<file path="src/rtl/adder_share_pkg.sv">
// Shared constants, FSM state type and the round-robin pick helper for adder_share_arbiter.
package adder_share_pkg;

  localparam int unsigned ADD_W   = 6;
  localparam int unsigned SUM_W   = 7;
  localparam int unsigned MAX_REQ = 4;

  typedef enum logic {IDLE, FULL} state_e;

  typedef struct packed {
    logic       found;
    logic [1:0] idx;
  } pick_t;

  // First set bit of valid at or after ptr, wrapping modulo n.
  function automatic pick_t rr_pick(input logic [MAX_REQ-1:0] valid,
                                    input logic [1:0]         ptr,
                                    input int unsigned        n);
    pick_t       p;
    int unsigned j;
    p = '0;
    for (int unsigned i = 0; i < MAX_REQ; i++) begin
      j = (32'(ptr) + i) % n;
      if (i < n && !p.found && valid[j[1:0]]) begin
        p.found = 1'b1;
        p.idx   = j[1:0];
      end
    end
    return p;
  endfunction

endpackage

</file>
<file path="src/rtl/adder_share_adder.sv">
// The shared combinational adder: zero-extended 6+6 -> 7-bit sum.
module adder_share_adder
  import adder_share_pkg::*;
(
  input  logic [ADD_W-1:0] x,
  input  logic [ADD_W-1:0] y,
  output logic [SUM_W-1:0] s
);

  assign s = SUM_W'(x) + SUM_W'(y);

endmodule

</file>
<file path="src/rtl/rr_arbiter.sv">
// Combinational round-robin pick with a registered priority pointer.
module rr_arbiter
  import adder_share_pkg::*;
#(
  parameter int unsigned NREQ = 2,
  localparam int unsigned IDW = $clog2(NREQ)
) (
  input  logic            clk,
  input  logic            rst_n,
  input  logic [NREQ-1:0] valid,
  input  logic            update,
  output logic            found,
  output logic [IDW-1:0]  grant,
  output logic [IDW-1:0]  ptr
);

  logic [IDW-1:0]     ptr_q, ptr_d;
  logic [MAX_REQ-1:0] valid_ext;
  pick_t              pick;

  always_comb begin
    valid_ext             = '0;
    valid_ext[NREQ-1:0]   = valid;
    pick                  = rr_pick(valid_ext, 2'(ptr_q), NREQ);
    found                 = pick.found;
    grant                 = pick.idx[IDW-1:0];
    ptr_d                 = ptr_q;
    // Pointer moves past the winner only when the transfer actually happens.
    if (update) begin
      ptr_d = (grant == IDW'(NREQ - 1)) ? '0 : grant + 1'b1;
    end
  end

  always_ff @(posedge clk or negedge rst_n) begin
    if (!rst_n) begin
      ptr_q <= '0;
    end else begin
      ptr_q <= ptr_d;
    end
  end

  assign ptr = ptr_q;

endmodule

</file>
<file path="src/rtl/adder_share_arbiter.sv">
// Round-robin sharing of one adder between NREQ valid/ready requesters, registered result.
// Optional perf counters enabled by defining ADDER_SHARE_PERF_EN.
module adder_share_arbiter
  import adder_share_pkg::*;
#(
  parameter int unsigned NREQ = 2,
  parameter int unsigned TAGW = 2
) (
  input  logic                    clk,
  input  logic                    rst_n,
  input  logic [NREQ-1:0]         req_valid,
  output logic [NREQ-1:0]         req_ready,
  input  logic [NREQ*ADD_W-1:0]   req_x,
  input  logic [NREQ*ADD_W-1:0]   req_y,
  input  logic [NREQ*TAGW-1:0]    req_tag,
  output logic                    resp_valid,
  input  logic                    resp_ready,
  output logic [$clog2(NREQ)-1:0] resp_id,
  output logic [TAGW-1:0]         resp_tag,
  output logic [SUM_W-1:0]        resp_sum
`ifdef ADDER_SHARE_PERF_EN
  ,
  output logic [NREQ*16-1:0]      perf_grants,
  output logic [15:0]             perf_stall
`endif
);

  localparam int unsigned IDW = $clog2(NREQ);

  state_e           state_q, state_d;
  logic [SUM_W-1:0] sum_q, sum_d;
  logic [IDW-1:0]   id_q, id_d;
  logic [TAGW-1:0]  tag_q, tag_d;

  logic             free, found, accept;
  logic [IDW-1:0]   grant, rr_ptr;
  logic [ADD_W-1:0] add_x, add_y;
  logic [SUM_W-1:0] add_s;

  rr_arbiter #(
    .NREQ(NREQ)
  ) u_rr_arbiter (
    .clk   (clk),
    .rst_n (rst_n),
    .valid (req_valid),
    .update(accept),
    .found (found),
    .grant (grant),
    .ptr   (rr_ptr)
  );

  assign free = (state_q == IDLE) | (resp_valid & resp_ready);

  always_comb begin
    req_ready = '0;
    if (rst_n && free && found) begin
      req_ready[grant] = 1'b1;
    end
  end

  assign accept = |req_ready;
  assign add_x  = req_x[grant*ADD_W +: ADD_W];
  assign add_y  = req_y[grant*ADD_W +: ADD_W];

  adder_share_adder u_adder (
    .x(add_x),
    .y(add_y),
    .s(add_s)
  );

  always_comb begin
    state_d = state_q;
    sum_d   = sum_q;
    id_d    = id_q;
    tag_d   = tag_q;
    // An accept in the same cycle as a drain overwrites the slot, so no bubble.
    if (accept) begin
      state_d = FULL;
      sum_d   = add_s;
      id_d    = grant;
      tag_d   = req_tag[grant*TAGW +: TAGW];
    end else if (resp_valid && resp_ready) begin
      state_d = IDLE;
    end
  end

  always_ff @(posedge clk or negedge rst_n) begin
    if (!rst_n) begin
      state_q <= IDLE;
      sum_q   <= '0;
      id_q    <= '0;
      tag_q   <= '0;
    end else begin
      state_q <= state_d;
      sum_q   <= sum_d;
      id_q    <= id_d;
      tag_q   <= tag_d;
    end
  end

  assign resp_valid = (state_q == FULL);
  assign resp_sum   = sum_q;
  assign resp_id    = id_q;
  assign resp_tag   = tag_q;

`ifdef ADDER_SHARE_PERF_EN
  logic [NREQ-1:0][15:0] grant_cnt_q;
  logic [15:0]           stall_cnt_q;

  always_ff @(posedge clk or negedge rst_n) begin
    if (!rst_n) begin
      grant_cnt_q <= '0;
      stall_cnt_q <= '0;
    end else begin
      for (int i = 0; i < NREQ; i++) begin
        if (accept && grant == IDW'(i) && grant_cnt_q[i] != 16'hFFFF) begin
          grant_cnt_q[i] <= grant_cnt_q[i] + 16'd1;
        end
      end
      if (state_q == FULL && !resp_ready && |req_valid && stall_cnt_q != 16'hFFFF) begin
        stall_cnt_q <= stall_cnt_q + 16'd1;
      end
    end
  end

  assign perf_grants = grant_cnt_q;
  assign perf_stall  = stall_cnt_q;
`endif

endmodule

</file>
<file path="config.mk">
export PLATFORM = asap7
export DESIGN_NAME = adder_share_arbiter
export DESIGN_NICKNAME = d
export VERILOG_FILES = /design/src/rtl/adder_share_pkg.sv /design/src/rtl/adder_share_adder.sv /design/src/rtl/rr_arbiter.sv /design/src/rtl/adder_share_arbiter.sv
export SDC_FILE = /design/constraint.sdc
export NUM_CORES = 1
export LEC_CHECK = 0
export BUFFER_PORTS_ARGS = -buffer_cell BUFx2_ASAP7_75t_R
export CORE_ASPECT_RATIO = 1.5
export CORE_MARGIN = 1.2
export CORE_UTILIZATION = 55
export CORNER = BC
export DETAILED_ROUTE_END_ITERATION = 8
export GPL_TIMING_DRIVEN = 0
export HOLD_SLACK_MARGIN = 15.0
export PLACE_DENSITY_LB_ADDON = 0.25
export SLEW_MARGIN = 30
export SYNTH_ARGS = -nofsm -noshare
export SYNTH_HDL_FRONTEND = slang
export SYNTH_SLANG_ARGS = --single-unit
</file>
<file path="constraint.sdc">
# times in ps, capacitances in fF
create_clock -name clk -period 850 [get_ports clk]
set_clock_uncertainty 5 [all_clocks]
set_input_delay 85 -clock clk [delete_from_list [all_inputs] [get_ports clk]]
set_output_delay 85 -clock clk [all_outputs]
set_load 0.5 [all_outputs]
</file>
==> load_flow_metrics.sql, run 1 <==
INSERT INTO impl_metrics (metric_group, metric, value, unit) VALUES
('run_status', 'outcome', 'finished clean', ''),
('sta', 'finalMaxSlewViolations', '0', ''),
('power', 'switching_share', '33.3', '%'),
('final_layout', 'diodes', '0', ''),
('route', 'routedLengthm2', '100', 'um'),
('logic_synthesis', 'synth.cell_area', '16.2', 'um^2'),
('power', 'vdd_drop_max', '1.14', 'mV'),
('grt', 'grt-ovfl-total', '0', ''),
('floorplan', 'floorplan.io_pins', '46', ''),
('route', 'routed-via-count', '1352', ''),
('sta', 'finalSetupViolCount', '0', ''),
('grt', 'global_route_wire_length_before_repair', '579', 'um'),
('sta', 'timing.setup.tns', '0', 'ps'),
('critical_path', 'worst-setup-path-type', 'input port to flop', ''),
('sta', 'max_freq', '3120', 'MHz'),
('route', 'number_of_detailed_route_iterations_in_the_first_pass', '3', ''),
('logic_synthesis', 'yosys_warnings', '1', ''),
('route', 'drt_iter0_drc', '21', ''),
('clocking', 'clockRootBuffer', 'BUFx2', ''),
('clocking', 'htreeDepth', '1', ''),
('sta', 'worst_slew_margin_rel', '82.2', '%'),
('grt', 'maximum_number_of_pins_on_one_net_before_global_route_repair', '14', ''),
('floorplan', 'placementRows', '24', ''),
('sta', 'finalHoldViolations', '0', ''),
('sta', 'final.min_clock_period', '321', 'ps'),
('final_layout', 'nets', '221', ''),
('route', 'drt-wirelength-per-cell', '1.48', 'um'),
('clocking', 'cts-buffers-inserted', '3', ''),
('critical_path', 'worst_ep_arrival_time', '331', 'ps'),
('critical_path', 'setup.worst_path.start_class', 'input port', ''),
('route', 'remaining_drc_errors', '0', ''),
('clocking', 'worstSkewPairLatency', '29', 'ps'),
('hold_path', 'hp-class', 'flop to flop', ''),
('clocking', 'postCtsResizedCells', '0', ''),
('placed_design', 'dp.final_hpwl', '312', 'um'),
('floorplan', 'die_h', '9.06', 'um'),
('clocking', 'tritoncts', 'done', ''),
('clocking', 'clkSlewWorstSetupHoldPaths', '15', 'ps'),
('power', 'power.sequential.fraction', '34.4', '%'),
('grt', 'grt_pass1_vias', '1460', ''),
('power', 'p_int', '0.0553', 'mW'),
('sta', 'rsz0062_at_grt', 'false', ''),
('clocking', 'cts_hold_buffers', '0', ''),
('final_layout', 'fraction_of_final_layout_cells_with_drive_strength_greater_than_1', '53.0', '%'),
('critical_path', 'path_max_fanout', '10', ''),
('clocking', 'cts_post_setup_buffers_inserted', '0', ''),
('route', 'm3_length', '193', 'um'),
('floorplan', 'core-area', '28.3', 'um^2'),
('power', 'power.static_leakage', '12.4', 'nW'),
('route', 'top_signal_layer_used', 'M5', ''),
('logic_synthesis', 'syn_avg_cell_area', '0.129', 'um^2'),
('floorplan', 'design.die.area', '61.9', 'um^2'),
('power', 'power.density_cell_area', '3830', 'nW/um^2'),
('logic_synthesis', 'synth-seq-area-share', '28.0', '%'),
('route', 'drtAntennaViolNets', '0', ''),
('clocking', 'ctsLongestPathBuffers', '2', ''),
('critical_path', 'timing.critical_path.to_type', 'flop', ''),
('floorplan', 'die_x', '6.84', 'um'),
('sta', 'transition_time_at_the_pin_with_the_least_slew_margin', '56.8', 'ps'),
('sta', 'fin_crit_sh', '37.7', '%'),
('logic_synthesis', 'postSynthRegisterBits', '12', ''),
('final_layout', 'area_growth', '33.1', '%'),
('power', 'combinationalPowerShare', '52.3', '%'),
('clocking', 'clkSinkCount', '12', ''),
('power', 'p_switching', '0.0276', 'mW'),
('route', 'route.m4.wl', '26', 'um'),
('route', 'postRouteWirelength', '344', 'um'),
('run', 'max_cap_violations', '0', ''),
('route', 'vias_per_cell', '5.80', ''),
('logic_synthesis', 'syn_inst', '126', ''),
('placed_design', 'place.gp.congestion', '0.488', ''),
('floorplan', 'floorplan.initialDensity', '57.3', '%'),
('placed_design', 'io_buffers', '45', ''),
('grt', 'gr-usage-all-layers', '7.30', '%'),
('logic_synthesis', 'synth.distinct_cells', '29', ''),
('critical_path', 'required', '861', 'ps'),
('power', 'clockPowerShare', '13.3', '%'),
('sta', 'fin_worst_hold_slack', '34.5', 'ps');
## registers in the layout (all words and copies together) (netlist names)
register and cells:
u_rr_arbiter.ptr 1, resp_id 1, resp_tag 2, resp_sum 7, resp_valid 1
## placed cells by master (no fill, tap or decap), drive strengths merged, types with 2 or more instances in the layout
cell type and count:
INV 12, OA21 8, NAND2 7, AND2 9, AOI21 5, AND3 10
XOR2 5, TIEHI 12, AO22 2, AO21 16, AND4 3, MAJ 5
DFFASRHQN 12, OR2 3, BUF 52, OA211 6, NOR2 2, XNOR2 8
## power groups by stage
| stage | sequential (mW) | clock, mW | combinational, mW |
|---|---|---|---|
| 6_report | 0.0285 | 0.0110 | 0.0434 |
| 5_1_grt | 0.0288 | 0.0116 | 0.0457 |
| 4_1_cts | 0.0286 | 0.0109 | 0.0437 |
| 3_5_place_dp | 0.0290 | 0 | 0.0436 |
| 3_3_place_gp | 0.0289 | 0 | 0.0429 |
| 2_1_floorplan | 0.0286 | 0 | 0.0306 |
## worst paths after layout
path | startpoint | endpoint | slack (ps) | cells after the start
worst max-delay path | req_valid[0] | resp_sum[4] | 529 | 13
worst min-delay path | resp_sum[6] | resp_sum[6] | 35 | 1
worst max register to register | u_rr_arbiter.ptr | resp_sum[4] | 544 | 12
worst min register to register | resp_sum[6] | resp_sum[6] | 35 | 1
max in group asynchronous | rst_n | resp_sum[4] | 778 | 1
min in group asynchronous | rst_n | resp_tag[0] | 51 | 1
## cell usage after synthesis
cell type	n	area [um^2]
NAND2x1	6	0.525
TIEHIx1	1	0.0437
AOI221x1	1	0.204
AND2x2	9	0.787
OAI22x1	1	0.146
AOI21x1	5	0.583
OR3x1	1	0.0875
AO22x1	2	0.262
BUFx6f	1	0.146
AND3x1	10	0.875
NOR2x1	2	0.175
OAI21x1	1	0.117
MAJx2	5	0.656
AOI22x1	1	0.146
OA21x2	8	0.816
BUFx2	1	0.0729
BUFx3	2	0.175
FAx1	1	0.204
XNOR2x2	8	1.28
NAND2x2	1	0.146
AND4x1	3	0.306
INVx1	12	0.525
XOR2x2	5	0.802
DFFASRHQNx1	12	4.55
AO21x1	16	1.40
OR4x1	1	0.102
OA211x2	6	0.700
OA22x2	1	0.146
OR2x2	3	0.262
## kinds of logic after synthesis
| family | count (synthesis) | synth area share (%) |
|---|---|---|
| AOI/OAI and AO/OA | 42 | 27.8 |
| and+or+nand+nor | 36 | 20.1 |
| buffers and inverters | 16 | 5.66 |
| xor gates and xnor gates | 13 | 12.8 |
| DFF | 12 | 28.0 |
| adders and majority gates | 6 | 5.30 |
| other | 1 | 0.269 |
## critical path, cell delays in order
cell and delay, ps:
BUFx2 14, NAND2x2 10, NAND2x1 24, BUFx3 27, AND3x1 22, NOR2x1 11, FAx1 32, MAJx2 25
MAJx2 17, AND2x2 15, AOI21x1 8, XNOR2x2 22, OA21x2 15
## per-stage QoR
step                      utilization (%)  setup slack, ps  total power [mW]  instances  cell area [um^2]
after floorplan                         -              535            0.0592        137              16.7
after global placement               75.5              504            0.0719        230              21.4
after detailed placement             75.5              500            0.0726        230              21.4
after CTS                            76.3              530            0.0832        233              21.6
after global routing                 76.3              522            0.0861        233              21.6
final                                76.3              529            0.0829        233              21.6
## metal layers
metal  GRT usage [%]  vias up
M7                 0        -
M6                 0        0
M5              3.72        0
M4              2.01       21
M3              17.5       75
M2              11.5      712
M1                 -      544
## cell type report
| class | count | area, um^2 |
|---|---|---|
| Buffer | 4 | 0.394 |
| Tie cell | 12 | 0.525 |
| Tap cell | 48 | 1.40 |
| Inverter | 12 | 0.525 |
| Clock buffer | 3 | 0.219 |
| Sequential cell | 12 | 4.55 |
| Timing Repair Buffer | 45 | 3.28 |
| Multi-Input combinational cell | 97 | 10.7 |
| Fill cell | 160 | 6.72 |
Power figures use the tool's default switching activity.
==> run 2: changes to the inputs <==
Settings changed: CORE_UTILIZATION 55 to 51.
Clock period 850 ps to 335 ps, I/O delays scaled along.
==> load_flow_metrics.sql, run 2 (synthesized netlist as in run 1, its figures left out) <==
INSERT INTO impl_metrics (metric_group, metric, value, unit) VALUES
('route', 'route.m4.wl', '30', 'um'),
('critical_path', 'worstReg2RegStart', 'u_rr_arbiter.ptr', ''),
('final_layout', 'fraction_of_final_layout_cells_with_drive_strength_greater_than_1', '53.5', '%'),
('floorplan', 'floorplan.initialDensity', '53.0', '%'),
('placed_design', 'io_buffers', '45', ''),
('power', 'power.density_cell_area', '9660', 'nW/um^2'),
('clocking', 'htreeDepth', '1', ''),
('final_layout', 'largest_register_ff_count', '7', ''),
('run_status', 'outcome', 'finished clean', ''),
('critical_path', 'worst_ep_arrival_time', '319', 'ps'),
('sta', 'final.min_clock_period', '308', 'ps'),
('route', 'postRouteWirelength', '347', 'um'),
('route', 'routedLengthm2', '105', 'um'),
('critical_path', 'timing.rr.end', 'resp_sum[4]', ''),
('grt', 'global_route_wire_length_before_repair', '584', 'um'),
('critical_path', 'timing.critical_path.to_type', 'flop', ''),
('clocking', 'cts_post_setup_buffers_inserted', '0', ''),
('power', 'power.static_leakage', '12.5', 'nW'),
('route', 'number_of_detailed_route_iterations_in_the_first_pass', '2', ''),
('grt', 'maximum_number_of_pins_on_one_net_before_global_route_repair', '13', ''),
('hold_path', 'hold-path-endpoint', 'resp_valid', ''),
('route', 'drt_iter0_drc', '33', ''),
('final_layout', 'nets', '223', ''),
('power', 'vdd_drop_max', '3.35', 'mV'),
('critical_path', 'path_max_fanout', '10', ''),
('route', 'm3_length', '181', 'um'),
('floorplan', 'floorplan.io_pins', '46', ''),
('sta', 'finalHoldViolations', '0', ''),
('grt', 'grt_pass1_vias', '1446', ''),
('critical_path', 'ff2ff_path_depth', '12', ''),
('sta', 'fin_crit_sh', '92.1', '%'),
('final_layout', 'area_growth', '34.4', '%'),
('sta', 'rsz0062_at_grt', 'false', ''),
('sta', 'finalSetupViolCount', '0', ''),
('sta', 'max_freq', '3240', 'MHz'),
('critical_path', 'required', '346', 'ps'),
('route', 'routed-via-count', '1374', ''),
('sta', 'transition_time_at_the_pin_with_the_least_slew_margin', '60.2', 'ps'),
('final_layout', 'layout.cells.most_common_list', 'BUFx2 (51), AO21x1 (16), INVx1 (12), DFFASRHQNx1 (12), TIEHIx1 (12)', ''),
('sta', 'timing.setup.tns', '0', 'ps'),
('floorplan', 'die_h', '9.31', 'um'),
('placed_design', 'dp.final_hpwl', '312', 'um'),
('run', 'max_cap_violations', '0', ''),
('route', 'vias_per_cell', '5.80', ''),
('grt', 'gr-usage-all-layers', '6.74', '%'),
('hold_path', 'min_path_cells', '3', ''),
('critical_path', 'timing.reg2reg.setup_slack', '27', 'ps'),
('critical_path', 'setup.worst_path.start_class', 'flop', ''),
('clocking', 'clkSlewWorstSetupHoldPaths', '15', 'ps'),
('sta', 'finalMaxSlewViolations', '0', ''),
('clocking', 'ctsLongestPathBuffers', '2', ''),
('sta', 'fin_worst_hold_slack', '17.8', 'ps'),
('clocking', 'clkSinkCount', '12', ''),
('hold_path', 'start_point_of_the_worst_hold_path', 'resp_ready', ''),
('sta', 'worst_slew_margin_rel', '81.2', '%'),
('floorplan', 'die_x', '7.01', 'um'),
('grt', 'grt-ovfl-total', '0', ''),
('route', 'remaining_drc_errors', '0', ''),
('placed_design', 'place.gp.congestion', '0.477', ''),
('clocking', 'clockRootBuffer', 'BUFx2', ''),
('clocking', 'worstSkewPairLatency', '29', 'ps'),
('hold_path', 'hp-class', 'input port to flop', ''),
('floorplan', 'placementRows', '25', ''),
('critical_path', 'worst-setup-path-type', 'flop to flop', ''),
('route', 'drtAntennaViolNets', '0', ''),
('floorplan', 'design.die.area', '65.2', 'um^2'),
('clocking', 'tritoncts', 'done', ''),
('clocking', 'cts-buffers-inserted', '3', ''),
('final_layout', 'diodes', '0', ''),
('floorplan', 'core-area', '30.6', 'um^2'),
('final_layout', 'mostFrequentLayoutCell', 'BUFx2', ''),
('route', 'drt-wirelength-per-cell', '1.46', 'um');
## run 2: cell count changes in the layout (fill, tap and decap cells not counted)
cell	previous run	this run
BUFx2	49	51
## run 2: where the power goes
part	switching [mW]	internal, mW
clock	0.0158	0.0121
combinational	0.0463	0.0643
sequential	0.00810	0.0644
total	0.0702	0.141
## run 2: layout make-up
| class | instances | area, um^2 |
|---|---|---|
| multi-input cells | 97 | 10.7 |
| tie cells | 12 | 0.525 |
| flip-flops and latches | 12 | 4.55 |
| repair buffers | 47 | 3.43 |
| fillers | 188 | 8.79 |
| inverters | 12 | 0.525 |
| clock buffers | 3 | 0.219 |
| plain buffers | 4 | 0.394 |
| well taps | 50 | 1.46 |
## run 2: worst max-delay path by stage
stage | to | from | slack [ps]
6_report | resp_sum[4] | u_rr_arbiter.ptr | 27
5_1_grt | resp_sum[4] | u_rr_arbiter.ptr | 22
4_1_cts | resp_sum[4] | u_rr_arbiter.ptr | 30
3_5_place_dp | resp_sum[4] | u_rr_arbiter.ptr | 32
3_3_place_gp | resp_sum[4] | u_rr_arbiter.ptr | 38
2_1_floorplan | resp_sum[4] | u_rr_arbiter.ptr | 51
## run 2: critical path, cell delays in order, from the launching register on
cell,delay [ps]
DFFASRHQNx1,52
NAND2x2,20
NAND2x1,21
BUFx3,27
AND3x1,18
NOR2x1,10
FAx1,27
MAJx2,28
MAJx2,19
AND2x2,14
AOI21x1,11
XNOR2x2,23
OA21x2,14
## run 2: per-layer routing
layer	up-vias	global-route usage, %	share of wire, %
M7	-	0	0
M6	0	0	0
M5	0	4.52	8.4
M2	722	11.1	30
M1	548	-	-
M4	26	2.59	8.6
M3	78	14.5	52
## run 2: timing repair
action / in CTS / in global routing
hold buffers: 2 / 0
hold endpoints to repair: 12 / 0
gates resized for setup: 0 / 0
endpoints found under the setup margin: 0 / 0
## run 2: stage by stage
step	worst slack (ps)	instance area (um^2)	instances	total power [mW]	util (%)
4_1_cts	30.1	21.8	237	0.212	71.3
5_1_grt	21.6	21.8	237	0.219	71.3
6_report	26.5	21.8	237	0.211	71.3
3_3_place_gp	37.6	21.5	232	0.183	70.1
2_1_floorplan	51.3	16.7	137	0.150	-
3_5_place_dp	32.4	21.5	232	0.184	70.1
==> run 3: changes to the inputs <==
Settings changed: CORE_ASPECT_RATIO 1.5 to not set, CORE_UTILIZATION 51 to 25.
==> load_flow_metrics.sql, run 3 (synthesized netlist as in run 1, its figures left out) <==
INSERT INTO impl_metrics (metric_group, metric, value, unit) VALUES
('run_status', 'outcome', 'finished clean', ''),
('critical_path', 'timing.critical_path.to_type', 'flop', ''),
('critical_path', 'setup.worst_path.start_class', 'flop', ''),
('final_layout', 'mostFrequentLayoutCell', 'BUFx2', ''),
('clocking', 'clockRootBuffer', 'BUFx2', ''),
('route', 'number_of_detailed_route_iterations_in_the_first_pass', '2', ''),
('sta', 'final.min_clock_period', '302', 'ps'),
('clocking', 'ctsLongestPathBuffers', '2', ''),
('sta', 'worst_slew_margin_rel', '81.9', '%'),
('sta', 'finalSetupViolCount', '0', ''),
('floorplan', 'floorplan.io_pins', '46', ''),
('final_layout', 'largest_register_ff_count', '7', ''),
('placed_design', 'io_buffers', '45', ''),
('sta', 'finalMaxSlewViolations', '0', ''),
('clocking', 'htreeDepth', '1', ''),
('floorplan', 'die_h', '10.5', 'um'),
('route', 'remaining_drc_errors', '0', ''),
('placed_design', 'placement.setup.worst_slack', '32.3', 'ps'),
('grt', 'grt_most_used_layer', 'M3', ''),
('floorplan', 'core-area', '62.6', 'um^2'),
('critical_path', 'worstReg2RegStart', 'u_rr_arbiter.ptr', ''),
('clocking', 'clkSlewWorstSetupHoldPaths', '17', 'ps'),
('sta', 'timing.setup.tns', '0', 'ps'),
('final_layout', 'post-route-util', '35.6', '%'),
('grt', 'grt_util_m3', '8.52', '%'),
('placed_design', 'place.gp.congestion', '0.496', ''),
('run', 'max_cap_violations', '0', ''),
('grt', 'use_m2', '8.45', '%'),
('power', 'power.static_leakage', '12.7', 'nW'),
('grt', 'maximum_number_of_pins_on_one_net_before_global_route_repair', '13', ''),
('grt', 'grtUsagem4', '1.46', '%'),
('critical_path', 'timing.reg2reg.setup_slack', '33', 'ps'),
('sta', 'transition_time_at_the_pin_with_the_least_slew_margin', '57.9', 'ps'),
('power', 'power.density_cell_area', '10200', 'nW/um^2'),
('critical_path', 'ff2ff_path_depth', '12', ''),
('hold_path', 'hold-path-endpoint', 'resp_tag[0]', ''),
('grt', 'grt_pass1_vias', '1386', ''),
('route', 'routed-via-count', '1361', ''),
('sta', 'timing.final.ws_setup', '32.8', 'ps'),
('clocking', 'clkSinkCount', '12', ''),
('final_layout', 'fraction_of_final_layout_cells_with_drive_strength_greater_than_1', '54.0', '%'),
('clocking', 'tritoncts', 'done', ''),
('final_layout', 'final.fill_count', '349', ''),
('final_layout', 'nets', '224', ''),
('critical_path', 'path_max_fanout', '10', ''),
('sta', 'fin_worst_hold_slack', '23.8', 'ps'),
('power', 'vdd_drop_max', '1.71', 'mV'),
('clocking', 'postCtsResizedCells', '0', ''),
('sta', 'finalHoldViolations', '0', ''),
('route', 'route.m4.wl', '31', 'um'),
('floorplan', 'die_x', '10.5', 'um'),
('sta', 'fin_crit_sh', '90.2', '%'),
('route', 'drtAntennaViolNets', '0', ''),
('clocking', 'worstSkewPairLatency', '30', 'ps'),
('final_layout', 'diodes', '0', ''),
('final_layout', 'layout.cells.most_common_list', 'BUFx2 (52), AO21x1 (16), INVx1 (12), DFFASRHQNx1 (12), TIEHIx1 (12)', ''),
('route', 'drt_iter0_drc', '22', ''),
('critical_path', 'required', '349', 'ps'),
('floorplan', 'placementRows', '29', ''),
('placed_design', 'dp.final_hpwl', '319', 'um'),
('final_layout', 'area_growth', '37.3', '%'),
('sta', 'max_freq', '3310', 'MHz'),
('critical_path', 'worst-setup-path-type', 'flop to flop', ''),
('route', 'vias_per_cell', '5.51', ''),
('hold_path', 'min_path_cells', '3', ''),
('hold_path', 'hp-class', 'input port to flop', ''),
('grt', 'global_route_wire_length_before_repair', '613', 'um'),
('clocking', 'cts-buffers-inserted', '3', ''),
('critical_path', 'worst_ep_arrival_time', '317', 'ps'),
('critical_path', 'timing.rr.end', 'resp_sum[4]', ''),
('route', 'm3_length', '177', 'um'),
('route', 'routedLengthm2', '141', 'um'),
('floorplan', 'design.die.area', '109', 'um^2'),
('grt', 'grt-ovfl-total', '0', ''),
('floorplan', 'floorplan.initialDensity', '26.0', '%'),
('route', 'postRouteWirelength', '379', 'um'),
('power', 'power', '0.228', 'mW'),
('route', 'drt-wirelength-per-cell', '1.53', 'um'),
('sta', 'rsz0062_at_grt', 'false', ''),
('grt', 'gr-usage-all-layers', '4.31', '%'),
('hold_path', 'start_point_of_the_worst_hold_path', 'req_tag[0]', '');
## run 3: cell count changes in the layout (fill, tap and decap cells not counted)
cell   delta
BUFx8     +1
BUFx2     +1
## run 3: final cells by class
cell class,instances,area [um^2],share of cell area [%]
multi-input combinational,97,10.7,48.1
sequential,12,4.55,20.4
timing repair buffer,48,3.50,15.7
tap,58,1.69,7.58
inverter,12,0.525,2.35
tie,12,0.525,2.35
clock buffer,4,0.394,1.76
buffer,4,0.394,1.76
## run 3: worst max-delay path by stage
stage | start | to | slack, ps | cells after the start
finish | u_rr_arbiter.ptr | resp_sum[4] | 33 | 12
global route | u_rr_arbiter.ptr | resp_sum[4] | 20 | 12
CTS | u_rr_arbiter.ptr | resp_sum[4] | 31 | 12
detailed placement | u_rr_arbiter.ptr | resp_sum[4] | 32 | 12
global placement | u_rr_arbiter.ptr | resp_sum[4] | 32 | 12
floorplan | u_rr_arbiter.ptr | resp_sum[4] | 51 | 12
## run 3: where the power goes
part           leakage, nW  total (mW)  internal [mW]  switching (mW)
Sequential            1.43      0.0722         0.0642         0.00798
Combinational         11.0       0.111         0.0644          0.0465
Clock                0.283      0.0444         0.0254          0.0190
Total                 12.7       0.228          0.154          0.0735
## run 3: timing repair
item,4_1_cts,5_1_grt
setup buffers,0,0
endpoints found under the setup margin,0,0
hold buffers,2,1
endpoints found under the hold margin,12,1
## run 3: worst max-delay path, stage by stage, from the launching register on
cell	delay, ps
DFFASRHQNx1	52
NAND2x2	19
NAND2x1	21
BUFx3	28
AND3x1	18
NOR2x1	10
FAx1	26
MAJx2	27
MAJx2	19
AND2x2	14
AOI21x1	11
XNOR2x2	23
OA21x2	15
## run 3: stage by stage
stage                     area [um^2]  std cells
after floorplan                  16.7        137
after global placement           21.7        240
after detailed placement         21.7        240
after CTS                        22.2        246
after global routing             22.3        247
final                            22.3        247
## run 3: layer usage
layer  vias to the layer above  part of all wire (%)
M7                           -                     0
M6                           0                     0
M5                           0                   7.7
M4                          28                   8.2
M3                          65                    47
M2                         717                    37
M1                         551                     -
